===== src/rtl/uartprobe_gen2.sv =====
// Byte-stream debug probe: decodes UART command bytes to access GPI/GPO banks, probe
// registers and single-beat AXI4-Lite reads/writes, and answers with one byte per read.
module uartprobe_gen2 #(
  parameter int unsigned       GPIO_W    = 32,
  parameter int unsigned       ADDR_W    = 32,
  parameter int unsigned       DATA_W    = 32,
  parameter int unsigned       TIMEOUT   = 1024,
  parameter logic [GPIO_W-1:0] GPO_RESET = '0
) (
  input  logic                clk,
  input  logic                m_areset,
  input  logic                rx_valid,
  input  logic [7:0]          rx_data,
  output logic                rx_ready,
  output logic                tx_valid,
  output logic [7:0]          tx_data,
  input  logic                tx_ready,
  output logic [GPIO_W-1:0]   gpo,
  input  logic [GPIO_W-1:0]   gpi,
  output logic [ADDR_W-1:0]   m_axi_araddr,
  output logic [2:0]          m_axi_arsize,
  output logic                m_axi_arvalid,
  input  logic                m_axi_arready,
  input  logic [DATA_W-1:0]   m_axi_rdata,
  input  logic [1:0]          m_axi_rresp,
  input  logic                m_axi_rvalid,
  output logic                m_axi_rready,
  output logic [ADDR_W-1:0]   m_axi_awaddr,
  output logic [2:0]          m_axi_awsize,
  output logic                m_axi_awvalid,
  input  logic                m_axi_awready,
  output logic [DATA_W-1:0]   m_axi_wdata,
  output logic [DATA_W/8-1:0] m_axi_wstrb,
  output logic                m_axi_wvalid,
  input  logic                m_axi_wready,
  input  logic [1:0]          m_axi_bresp,
  input  logic                m_axi_bvalid,
  output logic                m_axi_bready
);

  localparam int unsigned       STRB_W   = DATA_W / 8;
  localparam logic [2:0]        AXI_SIZE = 3'($clog2(STRB_W));
  localparam int unsigned       CNT_W    = $clog2(TIMEOUT);
  localparam logic [CNT_W-1:0]  CNT_LAST = CNT_W'(TIMEOUT - 1);
  localparam logic [ADDR_W-1:0] ADDR_INC = ADDR_W'(STRB_W);

  typedef enum logic [2:0] {IDLE, GET_ARG, AR, R, W, B, TX} state_e;

  typedef enum logic [3:0] {
    OP_GPI_RD  = 4'h1,
    OP_GPO_RD  = 4'h2,
    OP_GPO_WR  = 4'h3,
    OP_ADDR_RD = 4'h4,
    OP_ADDR_WR = 4'h5,
    OP_DATA_RD = 4'h6,
    OP_DATA_WR = 4'h7,
    OP_AXI_RD  = 4'h8,
    OP_AXI_WR  = 4'h9,
    OP_CTRL_WR = 4'hA,
    OP_CTRL_RD = 4'hB
  } op_e;

  state_e              state_q, state_d;
  op_e                 op_q, op_d;
  logic [3:0]          idx_q, idx_d;
  logic [GPIO_W-1:0]   gpo_q, gpo_d;
  logic [ADDR_W-1:0]   addr_q, addr_d;
  logic [DATA_W-1:0]   data_q, data_d;
  logic                auto_inc_q, auto_inc_d;
  logic                tx_valid_q, tx_valid_d;
  logic [7:0]          tx_data_q, tx_data_d;
  logic                arvalid_q, arvalid_d;
  logic                rready_q, rready_d;
  logic                awvalid_q, awvalid_d;
  logic                wvalid_q, wvalid_d;
  logic                bready_q, bready_d;
  logic [CNT_W-1:0]    tmo_cnt_q, tmo_cnt_d;

  logic [7:0] gpi_byte, gpo_byte, addr_byte, data_byte;
  logic       axi_busy, axi_done, aw_left, w_left;
  logic [1:0] axi_resp;

  // Read-side byte selection keyed on the incoming command's index; out-of-range reads stay 0.
  always_comb begin
    gpi_byte  = '0;
    gpo_byte  = '0;
    addr_byte = '0;
    data_byte = '0;
    for (int b = 0; b < int'(GPIO_W / 8); b++) begin
      if (rx_data[3:0] == 4'(b)) begin
        gpi_byte = gpi[b*8 +: 8];
        gpo_byte = gpo_q[b*8 +: 8];
      end
    end
    for (int b = 0; b < int'(ADDR_W / 8); b++) begin
      if (rx_data[3:0] == 4'(b)) addr_byte = addr_q[b*8 +: 8];
    end
    for (int b = 0; b < int'(STRB_W); b++) begin
      if (rx_data[3:0] == 4'(b)) data_byte = data_q[b*8 +: 8];
    end
  end

  // NOTE: every signal written here gets a default first, so no path can infer a latch.
  always_comb begin
    state_d    = state_q;
    op_d       = op_q;
    idx_d      = idx_q;
    gpo_d      = gpo_q;
    addr_d     = addr_q;
    data_d     = data_q;
    auto_inc_d = auto_inc_q;
    tx_valid_d = tx_valid_q;
    tx_data_d  = tx_data_q;
    arvalid_d  = arvalid_q;
    rready_d   = rready_q;
    awvalid_d  = awvalid_q;
    wvalid_d   = wvalid_q;
    bready_d   = bready_q;
    tmo_cnt_d  = tmo_cnt_q;
    axi_done   = 1'b0;
    axi_resp   = 2'b00;
    aw_left    = 1'b0;
    w_left     = 1'b0;
    axi_busy   = (state_q == AR) || (state_q == R) || (state_q == W) || (state_q == B);

    unique case (state_q)
      IDLE: begin
        if (rx_valid) begin
          op_d       = op_e'(rx_data[7:4]);
          idx_d      = rx_data[3:0];
          state_d    = TX;
          tx_valid_d = 1'b1;
          case (op_e'(rx_data[7:4]))
            OP_GPI_RD:  tx_data_d = gpi_byte;
            OP_GPO_RD:  tx_data_d = gpo_byte;
            OP_ADDR_RD: tx_data_d = addr_byte;
            OP_DATA_RD: tx_data_d = data_byte;
            OP_CTRL_RD: tx_data_d = {7'b0, auto_inc_q};
            OP_GPO_WR, OP_ADDR_WR, OP_DATA_WR, OP_CTRL_WR: begin
              state_d    = GET_ARG;
              tx_valid_d = 1'b0;
            end
            OP_AXI_RD: begin
              state_d    = AR;
              tx_valid_d = 1'b0;
              arvalid_d  = 1'b1;
              tmo_cnt_d  = '0;
            end
            OP_AXI_WR: begin
              state_d    = W;
              tx_valid_d = 1'b0;
              awvalid_d  = 1'b1;
              wvalid_d   = 1'b1;
              tmo_cnt_d  = '0;
            end
            default: tx_data_d = 8'hEE;
          endcase
        end
      end
      GET_ARG: begin
        if (rx_valid) begin
          state_d = IDLE;
          case (op_q)
            OP_GPO_WR: begin
              for (int b = 0; b < int'(GPIO_W / 8); b++)
                if (idx_q == 4'(b)) gpo_d[b*8 +: 8] = rx_data;
            end
            OP_ADDR_WR: begin
              for (int b = 0; b < int'(ADDR_W / 8); b++)
                if (idx_q == 4'(b)) addr_d[b*8 +: 8] = rx_data;
            end
            OP_DATA_WR: begin
              for (int b = 0; b < int'(STRB_W); b++)
                if (idx_q == 4'(b)) data_d[b*8 +: 8] = rx_data;
            end
            OP_CTRL_WR: auto_inc_d = rx_data[0];
            default: ;
          endcase
        end
      end
      AR: begin
        if (m_axi_arready) begin
          arvalid_d = 1'b0;
          rready_d  = 1'b1;
          state_d   = R;
        end
      end
      R: begin
        if (m_axi_rvalid) begin
          rready_d = 1'b0;
          data_d   = m_axi_rdata;
          axi_done = 1'b1;
          axi_resp = m_axi_rresp;
        end
      end
      W: begin
        // Address and data channels retire independently; B starts once both have.
        aw_left   = awvalid_q && !m_axi_awready;
        w_left    = wvalid_q && !m_axi_wready;
        awvalid_d = aw_left;
        wvalid_d  = w_left;
        if (!aw_left && !w_left) begin
          bready_d = 1'b1;
          state_d  = B;
        end
      end
      B: begin
        if (m_axi_bvalid) begin
          bready_d = 1'b0;
          axi_done = 1'b1;
          axi_resp = m_axi_bresp;
        end
      end
      TX: begin
        if (tx_ready) begin
          tx_valid_d = 1'b0;
          state_d    = IDLE;
        end
      end
      default: state_d = IDLE;
    endcase

    // A response arriving on the last budgeted cycle still counts as completion.
    if (axi_busy) begin
      if (axi_done) begin
        state_d    = TX;
        tx_valid_d = 1'b1;
        tx_data_d  = {6'b0, axi_resp};
        if (axi_resp == 2'b00 && auto_inc_q) addr_d = addr_q + ADDR_INC;
      end else if (tmo_cnt_q == CNT_LAST) begin
        state_d    = TX;
        tx_valid_d = 1'b1;
        tx_data_d  = 8'h80;
        data_d     = data_q;
        arvalid_d  = 1'b0;
        rready_d   = 1'b0;
        awvalid_d  = 1'b0;
        wvalid_d   = 1'b0;
        bready_d   = 1'b0;
      end else begin
        tmo_cnt_d = tmo_cnt_q + CNT_W'(1);
      end
    end
  end

  // NOTE: state registers use non-blocking assignments so every flop samples pre-edge values.
  always_ff @(posedge clk) begin
    if (m_areset) begin
      state_q    <= IDLE;
      op_q       <= OP_GPI_RD;
      idx_q      <= '0;
      gpo_q      <= GPO_RESET;
      addr_q     <= '0;
      data_q     <= '0;
      auto_inc_q <= 1'b0;
      tx_valid_q <= 1'b0;
      tx_data_q  <= '0;
      arvalid_q  <= 1'b0;
      rready_q   <= 1'b0;
      awvalid_q  <= 1'b0;
      wvalid_q   <= 1'b0;
      bready_q   <= 1'b0;
      tmo_cnt_q  <= '0;
    end else begin
      state_q    <= state_d;
      op_q       <= op_d;
      idx_q      <= idx_d;
      gpo_q      <= gpo_d;
      addr_q     <= addr_d;
      data_q     <= data_d;
      auto_inc_q <= auto_inc_d;
      tx_valid_q <= tx_valid_d;
      tx_data_q  <= tx_data_d;
      arvalid_q  <= arvalid_d;
      rready_q   <= rready_d;
      awvalid_q  <= awvalid_d;
      wvalid_q   <= wvalid_d;
      bready_q   <= bready_d;
      tmo_cnt_q  <= tmo_cnt_d;
    end
  end

  assign rx_ready      = (state_q == IDLE) || (state_q == GET_ARG);
  assign tx_valid      = tx_valid_q;
  assign tx_data       = tx_data_q;
  assign gpo           = gpo_q;
  assign m_axi_araddr  = addr_q;
  assign m_axi_arsize  = AXI_SIZE;
  assign m_axi_arvalid = arvalid_q;
  assign m_axi_rready  = rready_q;
  assign m_axi_awaddr  = addr_q;
  assign m_axi_awsize  = AXI_SIZE;
  assign m_axi_awvalid = awvalid_q;
  assign m_axi_wdata   = data_q;
  assign m_axi_wstrb   = '1;
  assign m_axi_wvalid  = wvalid_q;
  assign m_axi_bready  = bready_q;

endmodule


===== config.mk =====
export PLATFORM = ihp-sg13g2
export DESIGN_NAME = uartprobe_gen2
export DESIGN_NICKNAME = d
export VERILOG_FILES = /design/src/rtl/uartprobe_gen2.sv
export SDC_FILE = /design/constraint.sdc
export NUM_CORES = 1
export LEC_CHECK = 0
export BUFFER_PORTS_ARGS = -buffer_cell sg13g2_buf_1
export CAP_MARGIN = 20
export CORE_AREA = 18 18 224 186
export CTS_CLUSTER_SIZE = 7
export DETAILED_ROUTE_END_ITERATION = 10
export DIE_AREA = 0 0 242 204
export GPL_ROUTABILITY_DRIVEN = 0
export PLACE_DENSITY_LB_ADDON = 0.05
export SLEW_MARGIN = 10
export SYNTH_ARGS = -nofsm -noshare
export SYNTH_HDL_FRONTEND = slang
export SYNTH_SLANG_ARGS = --single-unit

===== constraint.sdc =====
create_clock -name clk -period 1.85 [get_ports clk]
set_input_delay 0 -clock clk [delete_from_list [all_inputs] [get_ports clk]]
set_output_delay 0 -clock clk [all_outputs]
set_load 0.005 [all_outputs]

# Word level (Yosys, flattened, before mapping)
# Cells that the tools add are included.
# word_totals
latchBits	0
elab_cells	178
inputBits	85
rom_bits	0
n_memories	0
ff_bits	132
ramBits	0
# classes
bitwise	0
addsub	2
order_cmp	0
shift	0
n_reduce_logical	26
eq_ne	29
div_mod_pow	0
n_mul	0
n_mux	103
# ops
cell	n
$mux W32	12
$mux W8	29
$pmux W32 S2	1
$mux W10	6
$pmux W8 S6	1
$mux W1	34
$add A32 B3 Y32 const B	1
$eq A4 B2 Y1 const B	7
$eq A4 B3 Y1 const B	6
$mux W3	8
$eq A4 B4 Y1 const B	5
$pmux W3 S6	1
$reduce_and A4 Y1	4
$pmux W1 S2	7
$eq A4 B1 Y1 const B	3
$add A10 B1 Y10 const B	1
$eq A10 B10 Y1 const B	1
$eq A3 B3 Y1 const B	3
$pmux W3 S3	1
$logic_not A4 Y1	2
$eq A3 B2 Y1 const B	2
$reduce_or A6 Y1	1
$logic_and A1 B1 Y1	4
$logic_not A1 Y1	4
other kinds (11)	16

# Logic depth before layout (Yosys ltp)
# Gate-level depths: netlist (run 1).
# logic_depth
depth_word	11
depth_mapped	11
mapped_depth_nobuf	6

# Worst setup path before layout (run 1)
# No wires, ideal clock.
# synth_timing
kind	register to register
from	reg addr_q[3] (netlist: m_axi_araddr[3])
to	reg addr_q[31] (netlist: m_axi_araddr[31])
slack_ns	0.511
arrival_time_ns	1.213
path_stages_with_launch	10
cell_sequence	dfrbpq_1 -> buf_4 -> nand3_1 -> buf_2 -> or4_1 -> buf_4 -> or3_1 -> or3_1 -> o21ai_1 -> a21oi_1
# synth_via
elab_chain_cells	4
# synth_rtl
item	line_no	source
start, declared	67	logic [ADDR_W-1:0] addr_q, addr_d;
start signal, assigned	269	addr_q <= addr_d;
$add A32 B3 Y32	229	if (axi_resp == 2'b00 && auto_inc_q) addr_d = addr_q + ADDR_INC;
$mux W32	229	
$mux W32	225	if (axi_done) begin
$mux W32	224	if (axi_busy) begin
# Every way passes these cells.
# A chain may end at the register's enable or synchronous reset.

# Worst setup path in the final report (run 1)
# layout_timing
from	reg state_q[1]
to	reg data_q[0] (netlist: m_axi_wdata[0])
# layout_via
elab_chain_cells	5
elab_cells_between_ends	14
cone_classes	6 x eq/ne; 5 x mux; 3 x reduce/logical
# layout_rtl
item	line_no	source
start, declared	63	state_e state_q, state_d;
start signal, assigned	265	state_q <= state_d;
$eq A3 B2 Y1 (tied with other cells)	124, 126	
$pmux W32 S2 / $logic_or A1 B1 Y1 (equally long branches)	126, 124	
$mux W32 / $logic_or A1 B1 Y1 (equally long branches)	230, 124	
$mux W32 / $logic_or A1 B1 Y1 (equally long branches)	225, 124	
$mux W32 / $ne A3 B3 Y1 (equally long branches)	-	
end signal, assigned	270	data_q <= data_d;
end, declared	68	logic [DATA_W-1:0] data_q, data_d;
# Parallel ways exist; a longest one is shown, timed or not. The select of a mux whose other input is x is not followed.

==> flow_summary.ini, run 1 <==
[outcome]
status = finished with violations
violations = fanout limit

[pwr]
comb_power_share_pct = 8.8
p_sw_share_pct = 18.46
power_density_nw_per_um2 = 421.6
switchingPower_mw = 1.554
p_leak_nw = 994.4
internal_power_mw = 6.864
p_seq_share_pct = 47.9
p_clk_share_pct = 43.4
irDropWorstVdd_mv = 14.92
p_total_mw = 8.419

[global_routing]
grt_first_pass_wirelength_microns = 63600
grt_start_max_net_pins = 17
grt_pass1_vias = 8609
grt_use_total_pct = 11.31
antenna_found_initial = 0
overflow = 0

[flow_run]
maxCapViolCount = 0

[synthesis]
ys_ff_latch = 132
avgSynthCellArea_sq_um = 15.45
seq_area_frac_synth_pct = 41.94
syn_inst = 998
yosys_warnings = 1
syn_area_sq_um = 15420
synth_cell_types = 37

[placed_design]
port-buffer-count = 227
preCtsSetupSlack_ns = 0.1729
place_area_sq_um = 17690
hpwlAfterDp_microns = 33920

[floorplanning]
ioPinCount = 238
chipHeight_microns = 204
start_util_pct = 45.13
die_area_sq_um = 49370
fp.dieW_microns = 242
tapCellCount = 0
rows = 44
placeableCoreArea_sq_um = 34170

[critical_path]
worstRegToRegCells = 7
cp_max_fo = 8
critPathRequiredTime_ns = 2.09
start_kind = register
criticalPathCategory = register to register
endpoint_kind = register
arrival_ns = 1.92

[clocking]
cts_setup_buffers = 0
cts_max_level = 5
clkTransAtPathRegs_ns = 0.03
cts_buffer_depth = 3
clock_sinks = 132
cts_tree = built
cts_buffers = 49
cts-root-buf = buf_8
worstSkewPairLatency_ns = 0.37

[sta]
drv_fanout = 1
max_slew.worst_pin.slew_ns = 0.4233
finalHoldViolCount = 0
fin_crit_ns = 1.679
drv_slew = 0
min_period_over_period_pct = 90.74
fin_skew_ns = 0.008716
timing.slew.headroom_pct = 83.12
max_freq_ghz = 0.5957
fin_ws_ns = 0.1712
tns_ns = 0
rsz0062_at_grt = no
setup_viol = 0

[final_layout]
areaGrowthSynthToFinish_pct = 29.50
multi_input_area_sq_um = 7524
mostFrequentLayoutCell = buf_1
design_area_sq_um = 19970
n_antenna_cell = 0
final_cell_mix = buf_1 (317), a21oi_1 (153), tiehi (138), dfrbpq_1 (132), nand2_1 (119)
fin_nets = 1515
regArea_sq_um = 6467
drive_above_1_share_pct = 6.704
fillers = 1867

[route]
vias = 8608
viasPerCell = 6.011
antenna_left = 0
drt_wl_total_microns = 42980
wl_per_cell_microns = 30.01
drc = 0
drt_iter0_drc = 535
drtPass1Iterations = 4

[hold_path]
whs_path_depth = 3
hold_class = input port to register
## layer usage
metal / track usage [%] / routed length (microns) / up-vias
Metal1: - / - / 4342
Metal2: 27.75 / 21990 / 3998
Metal3: 18.37 / 19340 / 263
Metal4: 0.05305 / 1630 / 5
Metal5: 0 / 23 / -
## flip-flops by register name (all words and copies together) (netlist names)
| name | count |
|---|---|
| m_axi_araddr | 32 |
| op_q | 4 |
| m_axi_arvalid | 1 |
| tx_valid | 1 |
| gpo | 32 |
| m_axi_wdata | 32 |
| state_q | 3 |
| m_axi_bready | 1 |
| m_axi_rready | 1 |
| tmo_cnt_q | 10 |
| idx_q | 4 |
| m_axi_awvalid | 1 |
| m_axi_wvalid | 1 |
| auto_inc_q | 1 |
| tx_data | 8 |
## cell usage after synthesis (all sizes together)
cell | number | area [sq um]
dfrbpq | 132 | 6467
nor4 | 14 | 217.7
nor3 | 24 | 239.5
a22oi | 42 | 455.6
nand4 | 9 | 97.98
mux2 | 10 | 181.4
mux4 | 32 | 1219
a21o | 9 | 114.3
and4 | 7 | 101.6
nand3 | 23 | 208.7
nand3b | 11 | 139.7
or3 | 10 | 127.0
inv | 26 | 141.5
tielo | 1 | 7.258
or2 | 37 | 335.7
tiehi | 1 | 7.258
and2 | 17 | 154.2
nor2 | 54 | 417.3
buf | 141 | 1272
and3 | 5 | 63.50
a221oi | 6 | 87.09
nor2b | 24 | 221.4
nand2 | 121 | 885.4
nand2b | 11 | 99.79
o21ai | 67 | 607.8
a21oi | 162 | 1519
or4 | 2 | 29.03
## cells by family after synthesis
group | count (synthesis) | share of synthesized area, %
buffers and inverters | 167 | 9.168
other | 2 | 0.09415
and+or+nand+nor | 369 | 21.65
AOI/OAI and AO/OA | 286 | 18.05
DFF | 132 | 41.94
muxes | 42 | 9.085
## critical path, stage by stage, from the launching register on
cell,delay [ns]
dfrbpq_1,0.24
nor2_2,0.15
nand3_1,0.30
a22oi_1,0.28
o21ai_1,0.17
buf_1,0.18
or2_1,0.14
a21oi_1,0.07
## area by class of cell
class,instances,area share (%)
clock buffers,49,7.533
clock inverters,4,0.1090
inverters,26,0.7088
multi-input cells,697,37.68
flip-flops and latches,132,32.39
tie cells,142,5.161
repair buffers,382,16.42
## power groups by stage
stage,Combinational [mW],Clock (mW),Sequential [mW]
2_1_floorplan,0.492,0,4.04
3_3_place_gp,0.668,0,4.06
3_5_place_dp,0.669,0,4.06
4_1_cts,0.730,3.68,4.03
5_1_grt,0.805,3.83,4.04
6_report,0.738,3.65,4.03
## what timing repair did
action / CTS / global route
hold buffers: 46 / 0
gates resized for setup: 0 / 0
hold endpoints to repair: 50 / 0
## final timing paths
check	startpoint	to	slack, ns
setup / recovery	state_q[1]$_SDFF_PP0_	m_axi_wdata[0]$_SDFFE_PP0P_	0.17
hold / removal	rx_data[2]	m_axi_araddr[18]$_SDFF_PP0_	0.006
setup reg to reg	state_q[1]$_SDFF_PP0_	m_axi_wdata[0]$_SDFFE_PP0P_	0.17
hold reg to reg	tmo_cnt_q[9]$_SDFF_PP0_	tmo_cnt_q[9]$_SDFF_PP0_	0.28
## through the flow
stage	hold slack [ns]	util (%)	std cells
2_1_floorplan	0.1618	-	1138
3_3_place_gp	0.2382	51.77	1333
3_5_place_dp	0.2380	51.77	1333
4_1_cts	0.004534	58.44	1432
5_1_grt	0.01704	58.44	1432
6_report	0.006154	58.44	1432
Note: power is estimated with default switching activity, not from simulation.
==> inputs of run 2 (changes only) <==
- CORE_AREA: 18 18 224 186 -> 18 18 239 198
- DIE_AREA: 0 0 242 204 -> 0 0 257 216
- clock period: 1.85 -> 1.7 ns (I/O delays scaled with it)
==> flow_summary.ini, run 2 (synthesis gave the netlist of run 1 again) <==
[critical_path]
endpoint_kind = register
critPathMaxStageDelay_ns = 0.39
critPathRequiredTime_ns = 1.95
critPathSlowestCell = dlygate4sd3_1
crit_chain = buf_1 > nor2b_1 > or2_1 > and2_1 > a21o_2 > a21oi_1 > dlygate4sd3_1
arrival_ns = 1.86
start_kind = register
cp_max_fo = 8
criticalPathCategory = register to register

[final_layout]
final_cell_mix = buf_1 (327), a21oi_1 (153), tiehi (138), dfrbpq_1 (132), nand2_1 (119)
fin_cells = 1451
n_antenna_cell = 0
mostFrequentLayoutCell = buf_1
post-route-util_pct = 51.49
fin_nets = 1534
fillers = 2322
drive_above_1_share_pct = 7.374
areaGrowthSynthToFinish_pct = 30.70
design_area_sq_um = 20150

[global_routing]
grt_start_max_net_pins = 17
overflow = 0
antenna_found_initial = 0
grt_use_total_pct = 10.34
grt_pass1_vias = 8699
grt_first_pass_wirelength_microns = 65230

[floorplanning]
start_util_pct = 39.39
rows = 47
ioPinCount = 238
chipHeight_microns = 216
die_area_sq_um = 55510
placeableCoreArea_sq_um = 39140
fp.dieW_microns = 257
tapCellCount = 0

[placed_design]
hpwlAfterDp_microns = 35510
preCtsSetupSlack_ns = 0.07683
port-buffer-count = 227
place_area_sq_um = 17830
placed_cells = 1350

[sta]
max_freq_ghz = 0.6218
whs_ns = 0.01725
max_slew.worst_pin.slew_ns = 0.3970
drv_slew = 0
drv_fanout = 1
setup_viol = 0
tns_ns = 0
timing.slew.headroom_pct = 84.17
min_period_over_period_pct = 94.60
fin_ws_ns = 0.09178
finalHoldViolCount = 0
fin_crit_ns = 1.608
rsz0062_at_grt = no
fin_skew_ns = 0.006330

[clocking]
cts_max_level = 5
cts_tree = built
clock_sinks = 132
cts_buffer_depth = 3
cts_buffers = 49
worstSkewPairLatency_ns = 0.37
clkTransAtPathRegs_ns = 0.02
cts-root-buf = buf_8

[route]
metal2Wirelength_microns = 22840
drtPass1Iterations = 5
vias = 8616
antenna_left = 0
drt_wl_total_microns = 44450
drt_iter0_drc = 532
wl_per_cell_microns = 30.63
viasPerCell = 5.938
wl_metal4_microns = 1373
drc = 0
dr_wl_metal3_microns = 20230

[pwr]
irDropWorstVdd_mv = 7.277
p_total_mw = 9.178
p_leak_nw = 1284
power_density_nw_per_um2 = 455.4

[hold_path]
hold_class = input port to register

[flow_run]
maxCapViolCount = 0

[outcome]
status = finished with violations
violations = fanout limit
[run 2: critical path, delay by kind of cell, from the launching register on]
kind            cells  cell delay [ns]
buf+inv             2             0.51
simple gates        3             0.52
compound gates      2             0.23
flops               1             0.24
[run 2: worst paths after layout]
kind	from	to	slack [ns]	cells past startpoint
max	state_q[1]$_SDFF_PP0_	m_axi_wvalid$_SDFF_PP0_	0.09	7
min	rx_data[6]	gpo[6]$_SDFFE_PP0P_	0.02	4
max reg2reg	state_q[1]$_SDFF_PP0_	m_axi_wvalid$_SDFF_PP0_	0.09	7
min reg2reg	tmo_cnt_q[9]$_SDFF_PP0_	tmo_cnt_q[9]$_SDFF_PP0_	0.28	2
[run 2: layout make-up]
type | instances | area [sq um] | share of cell area (%)
clock buffer | 49 | 1504 | 7.464
clock inverter | 4 | 21.77 | 0.1080
inverter | 26 | 141.5 | 0.7023
multi-input combinational | 697 | 7537 | 37.40
sequential | 132 | 6467 | 32.09
tie | 142 | 1031 | 5.114
timing repair buffer | 401 | 3451 | 17.12
[run 2: power by group]
part | total (mW) | internal [mW] | switching, mW
Combinational | 0.820 | 0.353 | 0.466
Sequential | 4.39 | 4.33 | 0.0582
Clock | 3.97 | 2.79 | 1.17
[run 2: timing repair]
action                     4_1_cts  5_1_grt
gates resized for setup          0        6
setup buffers                    0        1
hold endpoints to repair        51        0
setup endpoints to repair        0       20
hold buffers                    47        0
[run 2: per-layer routing]
metal   vias to the layer above  global-route usage (%)  share of wire, %
Metal5                        -                       0                 0
Metal4                        0                  0.1685               3.1
Metal3                      218                   16.95                46
Metal2                     4019                   24.97                51
Metal1                     4379                       -                 -
==> inputs of run 3 (changes only) <==
- CORE_AREA: 18 18 239 198 -> 18 18 216 180
- CTS_BUF_LIST: unset -> sg13g2_buf_16
- DIE_AREA: 0 0 257 216 -> 0 0 234 198
- clock period: 1.7 -> 2.05 ns (I/O delays scaled with it)
==> flow_summary.ini, run 3 (synthesis gave the netlist of run 1 again) <==
[sta]
finalHoldViolCount = 0
whs_ns = 0.02091
drv_slew = 0
drv_fanout = 1
fin_skew_ns = 0.005271
setup_viol = 0
rsz0062_at_grt = no
min_period_over_period_pct = 89.62
fin_ws_ns = 0.2127
max_freq_ghz = 0.5443
timing.slew.headroom_pct = 77.50
fin_crit_ns = 1.837
max_slew.worst_pin.slew_ns = 0.5641
tns_ns = 0

[final_layout]
mostFrequentLayoutCell = buf_1
drive_above_1_share_pct = 6.202
areaGrowthSynthToFinish_pct = 32.53
post-route-util_pct = 65.08
fin_nets = 1502
final_cell_mix = buf_1 (325), a21oi_1 (153), tiehi (138), dfrbpq_1 (132), nand2_1 (119)
n_antenna_cell = 0

[critical_path]
critPathSlowestCell = nor3_1
rrSetupSlack_ns = 0.21
crit_cells = 7
cp_max_fo = 7
critPathBufInv = 1
endpoint = m_axi_araddr[14]$_SDFF_PP0_
arrival_ns = 2.00
worstRegToRegCells = 7
critPathMaxStageDelay_ns = 0.51
cpMostUsedCell = nor2_2
startpoint = state_q[1]$_SDFF_PP0_
critPathRequiredTime_ns = 2.21
crit_chain = buf_1 > nor2_2 > nand3_1 > nor3_1 > nor2_2 > o21ai_1 > a21oi_1
path_delay_family = simple AND/OR/NAND/NOR gates
r2r_end = m_axi_araddr[14]$_SDFF_PP0_
r2r-start = state_q[1]$_SDFF_PP0_
endpoint_kind = register
criticalPathCategory = register to register
start_kind = register

[hold_path]
whs_path_depth = 4
hold_class = input port to register

[pwr]
p_seq_share_pct = 40.8
p_clk_share_pct = 51.9
power_density_nw_per_um2 = 437.5
p_sw_share_pct = 18.01
p_total_mw = 8.940
comb_power_share_pct = 7.3
p_leak_nw = 804.3
irDropWorstVdd_mv = 6.986
switchingPower_mw = 1.610
internal_power_mw = 7.329

[route]
metal2Wirelength_microns = 22190
antenna_left = 0
wl_per_cell_microns = 30.34
dr_wl_metal3_microns = 19540
viasPerCell = 5.993
wl_metal4_microns = 1299
drt_iter0_drc = 429
drc = 0
drtPass1Iterations = 4
vias = 8504
drt_wl_total_microns = 43050

[clocking]
cts_buffer_depth = 3
cts_buffers = 49
clkTransAtPathRegs_ns = 0.02
cts-root-buf = buf_16
clock_sinks = 132
cts_tree = built
worstSkewPairLatency_ns = 0.29
cts_max_level = 5
cts_setup_buffers = 0

[floorplanning]
rows = 42
fp.dieW_microns = 234
die_area_sq_um = 46330
tapCellCount = 0
placeableCoreArea_sq_um = 31400
start_util_pct = 49.11
chipHeight_microns = 198
ioPinCount = 238

[flow_run]
maxCapViolCount = 0

[placed_design]
preCtsSetupSlack_ns = 0.2738
port-buffer-count = 227
hpwlAfterDp_microns = 33940

[global_routing]
overflow = 0
grt_use_total_pct = 12.20
antenna_found_initial = 0
grt_start_max_net_pins = 17
grt_pass1_vias = 8674
grt_first_pass_wirelength_microns = 64330

[outcome]
violations = fanout limit
status = finished with violations
-- run 3: cell count changes in the layout (fill, tap and decap cells not counted), sizes merged --
cell	before	now
buf	403	385
dlygate4sd3	47	33
-- run 3: cell type report --
type                    instances  area (sq um)
inverters                      26         141.5
clock inverters                 4         21.77
fillers                      1643         10960
tie cells                     142          1031
multi-input cells             697          7524
flip-flops and latches        132          6467
clock buffers                  49          2223
repair buffers                369          3026
-- run 3: timing repair --
action / CTS / global route
hold endpoints to repair: 33 / 0
hold buffers: 33 / 0
gates resized for setup: 0 / 0
endpoints found under the setup margin: 0 / 0
-- run 3: worst min path at each step --
stage                                    to  slack [ns]                    start
2_1_floorplan                    tx_data[2]        0.16    tx_data[2]$_SDFF_PP0_
3_3_place_gp          tx_data[4]$_SDFF_PP0_        0.24                 m_areset
3_5_place_dp                   m_axi_rready        0.24  m_axi_rready$_SDFF_PP0_
4_1_cts        m_axi_wdata[25]$_SDFFE_PP0P_       0.001          m_axi_rdata[25]
5_1_grt        m_axi_wdata[24]$_SDFFE_PP0P_        0.01          m_axi_rdata[24]
6_report        m_axi_wdata[6]$_SDFFE_PP0P_        0.02           m_axi_rdata[6]
-- run 3: power groups by stage --
stage          clock (mW)  combinational [mW]  sequential [mW]
2_1_floorplan           0               0.444             3.65
3_3_place_gp            0               0.601             3.66
3_5_place_dp            0               0.607             3.67
4_1_cts              4.65               0.646             3.64
5_1_grt              4.79               0.713             3.65
6_report             4.64               0.654             3.64
-- run 3: metrics by stage --
step                      instances  cell area [sq um]
final                          1419              20430
after global routing           1419              20430
after CTS                      1419              20430
after detailed placement       1333              17650
after global placement         1333              17650
after floorplan                1138              16430
-- run 3: worst reg2reg max path: stages, from the launching register on --
cell and delay, ns:
dfrbpq_1 0.23, buf_1 0.14, nor2_2 0.14, nand3_1 0.22
nor3_1 0.51, nor2_2 0.24, o21ai_1 0.15, a21oi_1 0.08
-- run 3: layer usage --
metal | vias to the layer above | track usage [%] | share of wire [%]
Metal2 | 3969 | 29.66 | 52
Metal4 | 2 | 0.1891 | 3.0
Metal5 | - | 0 | 0.063
Metal1 | 4319 | - | -
Metal3 | 214 | 19.98 | 45
